$ cat config.mk
export PLATFORM = asap7
export DESIGN_NAME = pf_ddr4_dqs_dly_trainer
export DESIGN_NICKNAME = d
export VERILOG_FILES = /design/src/rtl/pf_ddr4_dqs_dly_trainer.sv
export SDC_FILE = /design/constraint.sdc
export NUM_CORES = 1
export LEC_CHECK = 0
export BUFFER_PORTS_ARGS = -buffer_cell BUFx2_ASAP7_75t_R
export CAP_MARGIN = 0
export CORE_UTILIZATION = 43
export CORNER = WC
export DETAILED_ROUTE_END_ITERATION = 16
export GPL_ROUTABILITY_DRIVEN = 0
export MAX_ROUTING_LAYER = M5
export PLACE_DENSITY = 0.74
export REMOVE_ABC_BUFFERS = 1
export SLEW_MARGIN = 10
export SYNTH_ARGS = -nofsm -noshare
export SYNTH_HDL_FRONTEND = slang
export SYNTH_SLANG_ARGS = --single-unit
$ cat constraint.sdc
# times in ps, capacitances in fF
create_clock -name FAB_CLK -period 650 [get_ports FAB_CLK]
set_clock_uncertainty 5 [all_clocks]
set_input_delay 0 -clock FAB_CLK [delete_from_list [all_inputs] [get_ports FAB_CLK]]
set_output_delay 0 -clock FAB_CLK [all_outputs]
set_load 2 [all_outputs]
$ cat src/rtl/pf_ddr4_dqs_dly_trainer.sv
// Read-DQS delay-line trainer: sweeps the IOD RX delay tap by tap, finds the passing eye window, then centres the delay.
// Optional DQS_TRAIN_MIN_WINDOW_EN rejects passing windows narrower than MIN_WINDOW taps.
module pf_ddr4_dqs_dly_trainer #(
  parameter int MAX_TAPS      = 128,
  parameter int TAP_W         = 7,
  parameter int SETTLE_CYCLES = 8,
  parameter int SAMPLE_CYCLES = 16,
  parameter int MIN_WINDOW    = 8
) (
  input  logic             FAB_CLK,
  input  logic             ARST,
  input  logic             START,
  input  logic             EYE_MONITOR_EARLY,
  input  logic             EYE_MONITOR_LATE,
  input  logic             DELAY_LINE_OUT_OF_RANGE,
  output logic             DELAY_LINE_LOAD,
  output logic             DELAY_LINE_MOVE,
  output logic             DELAY_LINE_DIRECTION,
  output logic             EYE_MONITOR_CLEAR_FLAGS,
  output logic             BUSY,
  output logic             DONE,
  output logic             ERROR,
  output logic [TAP_W-1:0] TAP,
  output logic [TAP_W-1:0] WIN_START,
  output logic [TAP_W-1:0] WIN_END
);

  typedef enum logic [3:0] {
    ST_IDLE, ST_LOAD, ST_SETTLE, ST_CLEAR, ST_SAMPLE,
    ST_EVAL, ST_STEP, ST_CENTER, ST_DONE, ST_FAIL
  } state_t;

  localparam int CNT_MAX = (SETTLE_CYCLES > SAMPLE_CYCLES) ? SETTLE_CYCLES : SAMPLE_CYCLES;
  localparam int CNT_W   = $clog2(CNT_MAX + 1);
  localparam logic [CNT_W-1:0] SETTLE_LAST = CNT_W'(SETTLE_CYCLES - 1);
  localparam logic [CNT_W-1:0] SAMPLE_LAST = CNT_W'(SAMPLE_CYCLES - 1);
  localparam logic [TAP_W-1:0] LAST_TAP    = TAP_W'(MAX_TAPS - 1);

`ifdef DQS_TRAIN_MIN_WINDOW_EN
  localparam int MIN_W_INT = MIN_WINDOW;
`else
  // A minimum width of one tap accepts every window.
  localparam int MIN_W_INT = 1 + 0 * MIN_WINDOW;
`endif
  localparam logic [TAP_W:0] MIN_W = (TAP_W + 1)'(MIN_W_INT);

  state_t           state;
  logic             found;
  logic             bad;
  logic             center_wait;
  logic [CNT_W-1:0] cnt;
  logic [TAP_W:0]   win_sum;
  logic [TAP_W:0]   close_width;
  logic [TAP_W:0]   open_width;
  logic [TAP_W-1:0] open_start;
  logic [TAP_W-1:0] target;
  logic             oor_hit;

  // Open window at the last tap may have been found in this very EVAL cycle.
  always_comb begin
    win_sum     = {1'b0, WIN_START} + {1'b0, WIN_END};
    target      = TAP_W'(win_sum >> 1);
    close_width = {1'b0, TAP} - {1'b0, WIN_START};
    open_start  = found ? WIN_START : TAP;
    open_width  = {1'b0, LAST_TAP} - {1'b0, open_start} + (TAP_W + 1)'(1);
    oor_hit     = DELAY_LINE_OUT_OF_RANGE &&
                  (state inside {ST_CLEAR, ST_SAMPLE, ST_EVAL, ST_STEP, ST_CENTER});
  end

  always_ff @(posedge FAB_CLK or posedge ARST) begin
    if (ARST) begin
      state                   <= ST_IDLE;
      found                   <= 1'b0;
      bad                     <= 1'b0;
      center_wait             <= 1'b0;
      cnt                     <= '0;
      DELAY_LINE_LOAD         <= 1'b0;
      DELAY_LINE_MOVE         <= 1'b0;
      DELAY_LINE_DIRECTION    <= 1'b0;
      EYE_MONITOR_CLEAR_FLAGS <= 1'b0;
      BUSY                    <= 1'b0;
      DONE                    <= 1'b0;
      ERROR                   <= 1'b0;
      TAP                     <= '0;
      WIN_START               <= '0;
      WIN_END                 <= '0;
    end else begin
      DELAY_LINE_LOAD         <= 1'b0;
      DELAY_LINE_MOVE         <= 1'b0;
      EYE_MONITOR_CLEAR_FLAGS <= 1'b0;
      if (oor_hit) begin
        state <= ST_FAIL;
        BUSY  <= 1'b0;
        ERROR <= 1'b1;
      end else begin
        case (state)
          ST_IDLE, ST_DONE, ST_FAIL: begin
            if (START) begin
              state           <= ST_LOAD;
              DELAY_LINE_LOAD <= 1'b1;
              BUSY            <= 1'b1;
              DONE            <= 1'b0;
              ERROR           <= 1'b0;
              WIN_START       <= '0;
              WIN_END         <= '0;
              TAP             <= '0;
              found           <= 1'b0;
            end
          end
          ST_LOAD: begin
            state <= ST_SETTLE;
            cnt   <= '0;
          end
          ST_SETTLE: begin
            if (cnt == SETTLE_LAST) begin
              state                   <= ST_CLEAR;
              EYE_MONITOR_CLEAR_FLAGS <= 1'b1;
              bad                     <= 1'b0;
            end else begin
              cnt <= cnt + 1'b1;
            end
          end
          ST_CLEAR: begin
            state <= ST_SAMPLE;
            cnt   <= '0;
          end
          ST_SAMPLE: begin
            bad <= bad | EYE_MONITOR_EARLY | EYE_MONITOR_LATE;
            if (cnt == SAMPLE_LAST) state <= ST_EVAL;
            else cnt <= cnt + 1'b1;
          end
          ST_EVAL: begin
            if (!found && !bad) begin
              WIN_START <= TAP;
              found     <= 1'b1;
            end
            if (found && bad) begin
              WIN_END <= TAP - 1'b1;
              if (close_width < MIN_W) begin
                found <= 1'b0;
                if (TAP == LAST_TAP) begin
                  state <= ST_FAIL;
                  BUSY  <= 1'b0;
                  ERROR <= 1'b1;
                end else begin
                  state                <= ST_STEP;
                  DELAY_LINE_MOVE      <= 1'b1;
                  DELAY_LINE_DIRECTION <= 1'b1;
                  TAP                  <= TAP + 1'b1;
                end
              end else begin
                state       <= ST_CENTER;
                center_wait <= 1'b0;
              end
            end else if (TAP == LAST_TAP) begin
              if ((found || !bad) && open_width >= MIN_W) begin
                WIN_END     <= TAP;
                state       <= ST_CENTER;
                center_wait <= 1'b0;
              end else begin
                state <= ST_FAIL;
                BUSY  <= 1'b0;
                ERROR <= 1'b1;
              end
            end else begin
              state                <= ST_STEP;
              DELAY_LINE_MOVE      <= 1'b1;
              DELAY_LINE_DIRECTION <= 1'b1;
              TAP                  <= TAP + 1'b1;
            end
          end
          ST_STEP: begin
            state <= ST_SETTLE;
            cnt   <= '0;
          end
          // Each decrement is a MOVE pulse followed by one idle cycle.
          ST_CENTER: begin
            if (center_wait) begin
              center_wait <= 1'b0;
            end else if (TAP == target) begin
              state <= ST_DONE;
              BUSY  <= 1'b0;
              DONE  <= 1'b1;
            end else begin
              DELAY_LINE_MOVE      <= 1'b1;
              DELAY_LINE_DIRECTION <= 1'b0;
              TAP                  <= TAP - 1'b1;
              center_wait          <= 1'b1;
            end
          end
          default: state <= ST_IDLE;
        endcase
      end
    end
  end

endmodule

==> After elaboration in Yosys (flattened, before gate mapping) <==
Index checks and enable logic that the tools add are counted.
{ "totals": {"register_bits": 40, "in_bits": 6} }
{ "classes": {"reduce_logical": 32, "n_mux": 80, "add_sub_neg": 7, "bitwise": 3, "n_eq_ne": 34, "magnitude_cmp": 2} }
{ "ops": {"columns": ["op", "n"], "rows": [
  ["7-bit 2-to-1 mux", 11],
  ["4-bit 2-to-1 mux", 11],
  ["1-bit 2-to-1 mux", 43],
  ["4-bit case mux with 7 select lines", 1],
  ["7-bit case mux with 2 select lines", 2],
  ["5-bit AND reduction", 5],
  ["7-bit case mux with 3 select lines", 1],
  ["4-bit by 3-bit == test with 1-bit output (second input constant)", 4],
  ["5-bit case mux with 3 select lines", 1],
  ["1-bit case mux with 2 select lines", 7],
  ["2-bit != test (second input constant)", 6],
  ["3-bit != test (second input constant)", 4],
  ["6-bit AND reduction", 2],
  ["5-bit 2-to-1 mux", 2],
  ["3-bit by 2-bit != test with 1-bit output (second input constant)", 3],
  ["3-bit nonzero test", 3],
  ["7-bit by 7-bit adder with 8-bit output", 1],
  ["8-bit by 1-bit adder with 8-bit output (second input constant)", 1],
  ["4-bit by 2-bit == test with 1-bit output (second input constant)", 2],
  ["4-bit == test (second input constant)", 2],
  ["8-bit by 1-bit >= comparator with 1-bit output (second input constant)", 1],
  ["8-bit by 1-bit less-than comparator with 1-bit output (second input constant)", 1],
  ["4-bit by 3-bit != test with 1-bit output (second input constant)", 2],
  ["4-bit AND reduction", 2],
  ["28 further kinds", 40]
]} }

==> Longest topological paths before layout <==
Gate-level depths: netlist (run 1).
{ "depth": {"word_depth": 10, "mapped_depth": 10, "mapped_depth_nobuf": 9} }

==> Worst setup path after synthesis (run 1) <==
No wires, ideal clock.
{ "synth_timing": {"path_type": "reg2reg", "startpoint": "register WIN_START[1]", "endpoint": "register state[1]", "slack_ps": 24.7, "t_required_ps": 634.1, "setup_ps": 10.9, "t_arrival_ps": 609.4, "stages_incl_launch_ff": 11, "cell_sequence": "DFFASRHQNx1 > INVx1 > FAx1 > MAJx2 > MAJx2 > XNOR2x2 > OR3x1 > OR4x2 > AO21x1 > OA211x2 > BUFx3"} }
{ "synth_via": {"elab_chain_cells": 10} }
{ "synth_lines": {"columns": ["element", "line", "rtl"], "rows": [
  ["start: declaration", "24", "output logic [TAP_W-1:0] WIN_START,"],
  ["start signal: assignment", "85", "WIN_START <= '0;"],
  ["start signal: assignment", "104", "WIN_START <= '0;"],
  ["start signal: assignment", "134", "WIN_START <= TAP;"],
  ["7-bit 2-to-1 mux", "64", "open_start = found ? WIN_START : TAP;"],
  ["7-bit by 7-bit subtractor with 8-bit output", "65", "open_width = {1'b0, LAST_TAP} - {1'b0, open_start} + (TAP_W + 1)'(1);"],
  ["8-bit by 1-bit adder with 8-bit output", "65", null],
  ["8-bit by 1-bit >= comparator with 1-bit output", "156", "if ((found || !bad) && open_width >= MIN_W) begin"],
  ["1-bit logical AND", "156", null],
  ["4-bit 2-to-1 mux", "156", null],
  ["4-bit 2-to-1 mux", "155", "end else if (TAP == LAST_TAP) begin"],
  ["4-bit 2-to-1 mux", "137", "if (found && bad) begin"],
  ["4-bit case mux with 7 select lines", "96", "case (state)"],
  ["4-bit 2-to-1 mux", "91", "if (oor_hit) begin"],
  ["end signal: assignment", "92", "state <= ST_FAIL;"],
  ["end signal: assignment", "99", "state <= ST_LOAD;"],
  ["end signal: assignment", "158", "state <= ST_CENTER;"],
  ["end: declaration", "47", "state_t state;"]
]} }
Several ways; a longest one is shown, not always the timed one.
A chain may end at the register's enable or synchronous reset.

==> Final worst setup path (run 1) <==
{ "layout_timing": {"startpoint": "register WIN_END[1]", "endpoint": "register TAP[3]"} }
{ "layout_via": {"elab_chain_cells": 4} }
{ "layout_lines": {"columns": ["element", "line", "rtl"], "rows": [
  ["start: declaration", "25", "output logic [TAP_W-1:0] WIN_END"],
  ["start signal: assignment", "138", "WIN_END <= TAP - 1'b1;"],
  ["7-bit by 7-bit adder with 8-bit output", "61", "win_sum = {1'b0, WIN_START} + {1'b0, WIN_END};"],
  ["7-bit == test", "180", "end else if (TAP == target) begin"],
  ["2-bit != test (no line)", null, null],
  ["6-bit AND reduction (no line)", null, null],
  ["end signal: assignment", "149", "TAP <= TAP + 1'b1;"],
  ["end signal: assignment", "169", "TAP <= TAP + 1'b1;"],
  ["end signal: assignment", "187", "TAP <= TAP - 1'b1;"],
  ["end: declaration", "23", "output logic [TAP_W-1:0] TAP,"]
]} }
No other way between the ends.

==> results of run 1 <==
[worst min-delay path: cells and delay by family]
kind	cells	cell delay [ps]
buffers and inverters	4	103
AO/OA/AOI/OAI	2	28
[flip-flops by register name, indices dropped and copies added (netlist names), 4 cells and up]
register and cells:
cnt 5, WIN_START 7, state 4, WIN_END 7, TAP 7
[power groups by stage]
stage               Combinational, mW  Clock [mW]  Sequential, mW
floorplan                       0.220           0           0.105
global placement                0.273           0          0.0995
detailed placement              0.275           0          0.0998
CTS                             0.277      0.0308          0.0984
global route                    0.291      0.0324           0.101
finish                          0.278      0.0301          0.0986
[cell usage in the layout, fill, tap and decap left out, drive strengths merged, types with 13 or more instances in the layout]
master | synthesis | final
NAND2 | 16 | 16
OR3 | 16 | 16
INV | 48 | 51
BUF | 25 | 68
AO21 | 33 | 33
DFFASRHQN | 40 | 40
OA21 | 16 | 16
AND3 | 20 | 20
OR2 | 13 | 13
TIEHI | 1 | 40
XNOR2 | 22 | 22
[cell families after synthesis]
| group | after synthesis | synth area share (%) |
|---|---|---|
| AND/OR/NAND/NOR | 110 | 21.81 |
| AO/OA/AOI/OAI | 103 | 24.94 |
| buffers and inverters | 73 | 8.820 |
| flip-flops | 40 | 31.63 |
| XOR/XNOR | 33 | 11.19 |
| adder cells (fa/ha/maj) | 5 | 1.521 |
| other | 1 | 0.09124 |
[per-stage QoR]
stage	std cells	hold slack, ps	worst slack (ps)	area [sq um]	utilization (%)
after floorplan	379	4.778	46.95	47.56	-
after global placement	506	18.39	50.60	53.51	49.53
after detailed placement	506	20.03	40.36	53.51	49.53
after CTS	526	0.5696	28.03	55.02	50.93
after global routing	526	2.343	9.338	55.02	50.93
final	526	3.813	26.26	55.02	50.93
[worst paths after layout]
| path | cells past startpoint | slack [ps] | to | from |
|---|---|---|---|---|
| worst min register to register | 1 | 75 | DELAY_LINE_DIRECTION$_DFFE_PP0P_ | DELAY_LINE_DIRECTION$_DFFE_PP0P_ |
| worst max-delay path | 9 | 26 | TAP[3]$_DFFE_PP0P_ | WIN_END[1]$_DFFE_PP0P_ |
| worst min-delay path | 6 | 4 | bad$_DFFE_PP0P_ | EYE_MONITOR_LATE |
| min in group asynchronous | 6 | 15 | BUSY$_DFFE_PP0P_ | ARST |
| worst max register to register | 9 | 26 | TAP[3]$_DFFE_PP0P_ | WIN_END[1]$_DFFE_PP0P_ |
| max in group asynchronous | 6 | 528 | TAP[2]$_DFFE_PP0P_ | ARST |
[layout make-up]
class                           count  area (sq um)
Tie cell                           40         1.750
Sequential cell                    40         15.16
Multi-Input combinational cell    251         28.50
Fill cell                         570         53.01
Clock buffer                        5        0.3645
Timing Repair Buffer               63         4.593
Clock inverter                      3        0.2770
Tap cell                           76         2.216
Inverter                           48         2.158
[per-layer routing]
layer  GRT usage [%]  part of all wire [%]
M4             1.652                   9.1
M7                 -                     0
M6                 -                     0
M5             2.087                   2.7
M2             18.54                    38
M3             15.85                    50
[repair_timing]
action / 4_1_cts / 5_1_grt
endpoints found under the setup margin: 0 / 0
hold endpoints to repair: 20 / 0
hold buffers: 12 / 0
==> results.md, run 1 <==
* Synth area leaders: DFFASRHQNx1 (32%), AO21x1 (6.0%), XNOR2x2 (5.7%)
* Total gr overflow at 0
* Post-Route WL at 1004 um
* First-pass GRT wire length at around 1700 um
* Register area share after synthesis at between 30% and 40%
* CP endpoint kind: flip-flop
* Worst path cell trace: INVx1 > FAx1 > MAJx2 > MAJx2 > XNOR2x2 > OR3x1 > OR4x2 > NAND2x2 > OA211x2
* Max IR drop VDD at 2655 uV
* Cell accounting for the most synthesized area: DFFASRHQNx1
* Critical Path Fanout Max at 7
* Period utilization at 95.96%
* Clock-pin transition on the worst setup and hold timing paths at 67 ps
* CP required at 706 ps
* Worst skew pair latency at 87 ps
* Clk pwr share at between 7 and 8%
* Final Max Tran Viols at 0
* Die outline height at 12.56 um
* Final Hold Viols at 0
* Status: finished, final reports clean
* Most common cell in the netlist: INVx1
* Min cycle time layout at 623.7 ps
* Root Buffer Master: BUFx2
* Post-synthesis register bit count at 40
* Core area at 108.0 sq um
* Sw frac at 46.15%
* Slew margin rel. at 36.03%
* Initial Util at 44.37%
* Crit path kind: flip-flop to flip-flop
* RSZ-0062 raised after global routing: false
* Post-CTS repair timing setup buffer count at 0
* CTS Buf Count at 5
* Post-Syn Instances at 365
* Max-cap violations at 0
* CTS resizes at 0
* Pin count of the biggest net entering global routing at 30
* Power density over the cells at 7389 nW/um^2
* CTS tree: built
* Sequential share of power at 24.3%
* Routed wl M3 at 506 um
* FMAX at around 1.6 GHz
* Port Buffers at 33
* Max Root-Sink Buffers at 2
* Ys Warns at 1
* Top_reg_cell synth: DFFASRHQNx1
* Routed len/inst at 1.909 um
* Worst EP arrival at 680 ps
* Hold WC Path Type: input port to flip-flop
* Via count at 3714
* DRC Markers at 0
* Least-Margin Pin Slew at 204.7 ps
* TritonCTS Sinks at 40
* Distinct cells, synth at 46
* Detail Placement HPWL at 781.3 um
* Fin nets at 456
* Die ar. at 157.7 sq um
* Total Power at 0.4066 mW
* Top cell by count, worst path: MAJx2
* M2 Wirelength at 380 um
* Internal power at 0.2184 mW
* Pleak at 580.4 nW
* Post-synth top area share at roughly a third
* WP buf/inv at 1
* H-Tree Depth at 2
* Num rows at 38
* Endpoints failing setup at 0
* Switching power at ~0.19 mW
* Routed Antenna Nets at 0
* Logic pwr share at 68.4%
* Top Family by Delay on Critical Path: simple AND/OR/NAND/NOR gates
* Async SR Flop Fraction at 100.0%
* Io pins at 34
* Starting DRT DRC Count at 129
* Share of cells above drive strength 1 at 37.78%
* Number of diodes at 0
* M4 routed WL at around 91 um
* Horiz. Die Dim at 12.56 um
* Setup tns final at 0 ps
* Syn Area/Cell at 0.1313 sq um
* Top cells by count, synth: INVx1 (45), DFFASRHQNx1 (40), AO21x1 (33)
* Via/cell ratio at 7.061
* Crit start category: flip-flop
* Cell Area, Synth at approximately 48 sq um
* Slowest Stage Delay on Critical Path at 113 ps
* First-pass DRT Iterations at 4
* Slowest stage cell, crit path: DFFASRHQNx1
* GRT Overall Usage at between 10% and 20%
* Vias in the first global route at 3363
* Area growth from synthesis to layout at 14.78%
No activity file was read; power rests on OpenSTA's default activity.
==> inputs of run 2 (changes only) <==
--- a/config.mk
+++ b/config.mk
@@ -9,6 +9,7 @@
 export CAP_MARGIN = 0
 export CORE_UTILIZATION = 43
 export CORNER = WC
+export CTS_BUF_LIST = BUFx4_ASAP7_75t_R
 export DETAILED_ROUTE_END_ITERATION = 16
 export GPL_ROUTABILITY_DRIVEN = 0
 export MAX_ROUTING_LAYER = M5
==> run 2 against run 1 <==
  * Critical path depth unchanged
  * Hold slack improved by 9.8 ps
  * Wire length about the same
  * Sequential power about the same
  * Sequential share of layout area decreased by 0.073 points
  * Register-to-register slack improved by 6 ps
  * Non-clock buffer count unchanged
  * First-iteration DRC count decreased by 7.8%
  * Maximum frequency increased by 0.97%
  * Setup slack improved by 6.0 ps
  * Critical path type unchanged
  * Final cell count unchanged
==> results.md, run 2 (synthesized netlist as in run 1, its figures left out) <==
* Critical Path Fanout Max at 7 (unchanged)
* Sequential share of power at 24.0% (was 24.3%)
* Max IR drop VDD at 2667 uV (was 2655 uV)
* TritonCTS Sinks at 40 (unchanged)
* Switching power at 0.1875 mW (was 0.1876 mW)
* GRT Overall Usage at 10.16% (was 10.19%)
* Detail Placement HPWL at 781.3 um (unchanged)
* Vias in the first global route at 3350 (was 3363)
* Sw frac at 45.61% (was 46.15%)
* Final Hold Viols at 0 (unchanged)
* Horiz. Die Dim at 12.56 um (unchanged)
* Crit start category: flip-flop (unchanged)
* Slew margin rel. at 36.73% (was 36.03%)
* Largest regs: TAP x7, WIN_END x7, WIN_START x7 (unchanged)
* Pleak at 584.0 nW (was 580.4 nW)
* First-pass DRT Iterations at 3 (was 4)
* Min cycle time layout at 617.8 ps (was 623.7 ps)
* PnR worst setup slack at 32.24 ps (was 26.26 ps)
* Via/cell ratio at 7.059 (was 7.061)
* Worst skew pair latency at 85 ps (was 87 ps)
* Via count at 3713 (was 3714)
* Initial Util at 44.37% (unchanged)
* Clk pwr share at 8.4% (was 7.4%)
* Placed cells at 506 (unchanged)
* Crit path kind: flip-flop to flip-flop (unchanged)
* Commonest non-fill, non-tap cell in the layout: BUFx2 (unchanged)
* Hold Slack at 13.65 ps (was 3.813 ps)
* H-Tree Depth at 2 (unchanged)
* M2 Wirelength at 390 um (was 380 um)
* CP endpoint kind: flip-flop (unchanged)
* Starting DRT DRC Count at 119 (was 129)
* Period utilization at 95.04% (was 95.96%)
* Die ar. at 157.7 sq um (unchanged)
* Post-Layout Inst Area at 55.17 sq um (was 55.02 sq um)
* Internal power at 0.2230 mW (was 0.2184 mW)
* Routed wl M3 at 505 um (was 506 um)
* Worst EP arrival at 670 ps (was 680 ps)
* Final Util at 51.07% (was 50.93%)
* DRC Markers at 0 (unchanged)
* CTS Buf Count at 5 (unchanged)
* Total Power at 0.4112 mW (was 0.4066 mW)
* Post-Route WL at 1005 um (was 1004 um)
* RSZ-0062 raised after global routing: false (unchanged)
* Total gr overflow at 0 (unchanged)
* CTS tree: built (unchanged)
* Number of diodes at 0 (unchanged)
* Routed len/inst at 1.911 um (was 1.909 um)
* FMAX at 1.619 GHz (was 1.603 GHz)
* CTS resizes at 0 (unchanged)
* Area growth from synthesis to layout at 15.09% (was 14.78%)
* Max Root-Sink Buffers at 2 (unchanged)
* Endpoints failing setup at 0 (unchanged)
* CP required at 702 ps (was 706 ps)
* Least-Margin Pin Slew at 202.4 ps (was 204.7 ps)
* Num rows at 38 (unchanged)
* Dpl cell area at 53.51 sq um (unchanged)
* Pre-CTS setup slack at 40.36 ps (unchanged)
* Fin nets at 456 (unchanged)
* Core area at 108.0 sq um (unchanged)
* Port Buffers at 33 (unchanged)
* Status: finished, final reports clean (unchanged)
* Max-cap violations at 0 (unchanged)
* Final Max Tran Viols at 0 (unchanged)
* Setup tns final at 0 ps (unchanged)
* Io pins at 34 (unchanged)
* Pin count of the biggest net entering global routing at 30 (unchanged)
* Root Buffer Master: BUFx4 (was BUFx2)
* Die outline height at 12.56 um (unchanged)
* Power density over the cells at 7452 nW/um^2 (was 7389 nW/um^2)
* Final cell count without fillers at 526 (unchanged)
* Hold WC Path Type: input port to flip-flop (unchanged)
* Logic pwr share at 67.6% (was 68.4%)
* Clock-pin transition on the worst setup and hold timing paths at 42 ps (was 67 ps)
* First-pass GRT wire length at 1650 um (was 1651 um)
* Most frequent cells in the layout: BUFx2 (63), INVx1 (44), DFFASRHQNx1 (40), TIEHIx1 (40), AO21x1 (33) (was BUFx2 (68), INVx1 (44), DFFASRHQNx1 (40), TIEHIx1 (40), AO21x1 (33))
* M4 routed WL at 82 um (was 91 um)
* Routed Antenna Nets at 0 (unchanged)
* Share of cells above drive strength 1 at 37.78% (unchanged)
[run 2: cell count changes in the layout (fill, tap and decap cells not counted)]
cell,previous run,this run
BUFx2,68,63
BUFx4,0,5
[run 2: metal layers]
| layer | GRT usage (%) | vias to the layer above | part of all wire [%] |
|---|---|---|---|
| M3 | 15.79 | 214 | 50 |
| M5 | 1.934 | 0 | 2.6 |
| M4 | 1.726 | 27 | 8.2 |
| M1 | - | 1387 | - |
| M6 | - | 0 | 0 |
| M7 | - | - | 0 |
| M2 | 18.56 | 2085 | 39 |
[run 2: worst paths after layout]
check                                                  from                               end  slack (ps)  cells past startpoint
max                                  WIN_END[1]$_DFFE_PP0P_                TAP[3]$_DFFE_PP0P_          32                      9
min                                 DELAY_LINE_OUT_OF_RANGE  DELAY_LINE_DIRECTION$_DFFE_PP0P_          14                      6
max reg2reg                          WIN_END[1]$_DFFE_PP0P_                TAP[3]$_DFFE_PP0P_          32                      9
min reg2reg                DELAY_LINE_DIRECTION$_DFFE_PP0P_  DELAY_LINE_DIRECTION$_DFFE_PP0P_          77                      1
max in group asynchronous                              ARST                 found$_DFFE_PP0P_         525                      6
min in group asynchronous                              ARST                  BUSY$_DFFE_PP0P_          26                      6
[run 2: final cells by class]
| cell class | count | area, sq um |
|---|---|---|
| clock buffer | 5 | 0.5103 |
| clock inverter | 3 | 0.2770 |
| fill | 570 | 52.87 |
| inverter | 48 | 2.158 |
| multi-input combinational | 251 | 28.50 |
| sequential | 40 | 15.16 |
| tap | 76 | 2.216 |
| tie | 40 | 1.750 |
| timing repair buffer | 63 | 4.593 |
[run 2: critical path, stage by stage, from the launching register on]
cell and delay (ps):
DFFASRHQNx1 106, INVx1 44, FAx1 52, MAJx2 57, MAJx2 46, XNOR2x2 48
OR3x1 52, OR4x2 91, NAND2x2 38, OA211x2 50
[run 2: power by group through the flow]
stage | clock network (mW) | registers, mW | logic (mW)
3_5_place_dp | 0 | 0.0998 | 0.275
4_1_cts | 0.0352 | 0.0985 | 0.277
6_report | 0.0346 | 0.0986 | 0.278
5_1_grt | 0.0367 | 0.101 | 0.291
3_3_place_gp | 0 | 0.0995 | 0.273
2_1_floorplan | 0 | 0.105 | 0.220
[run 2: timing repair]
| action | CTS | global route |
|---|---|---|
| hold endpoints to repair | 18 | 0 |
| hold buffers | 12 | 0 |
| setup buffers | 0 | 0 |
| endpoints found under the setup margin | 0 | 0 |
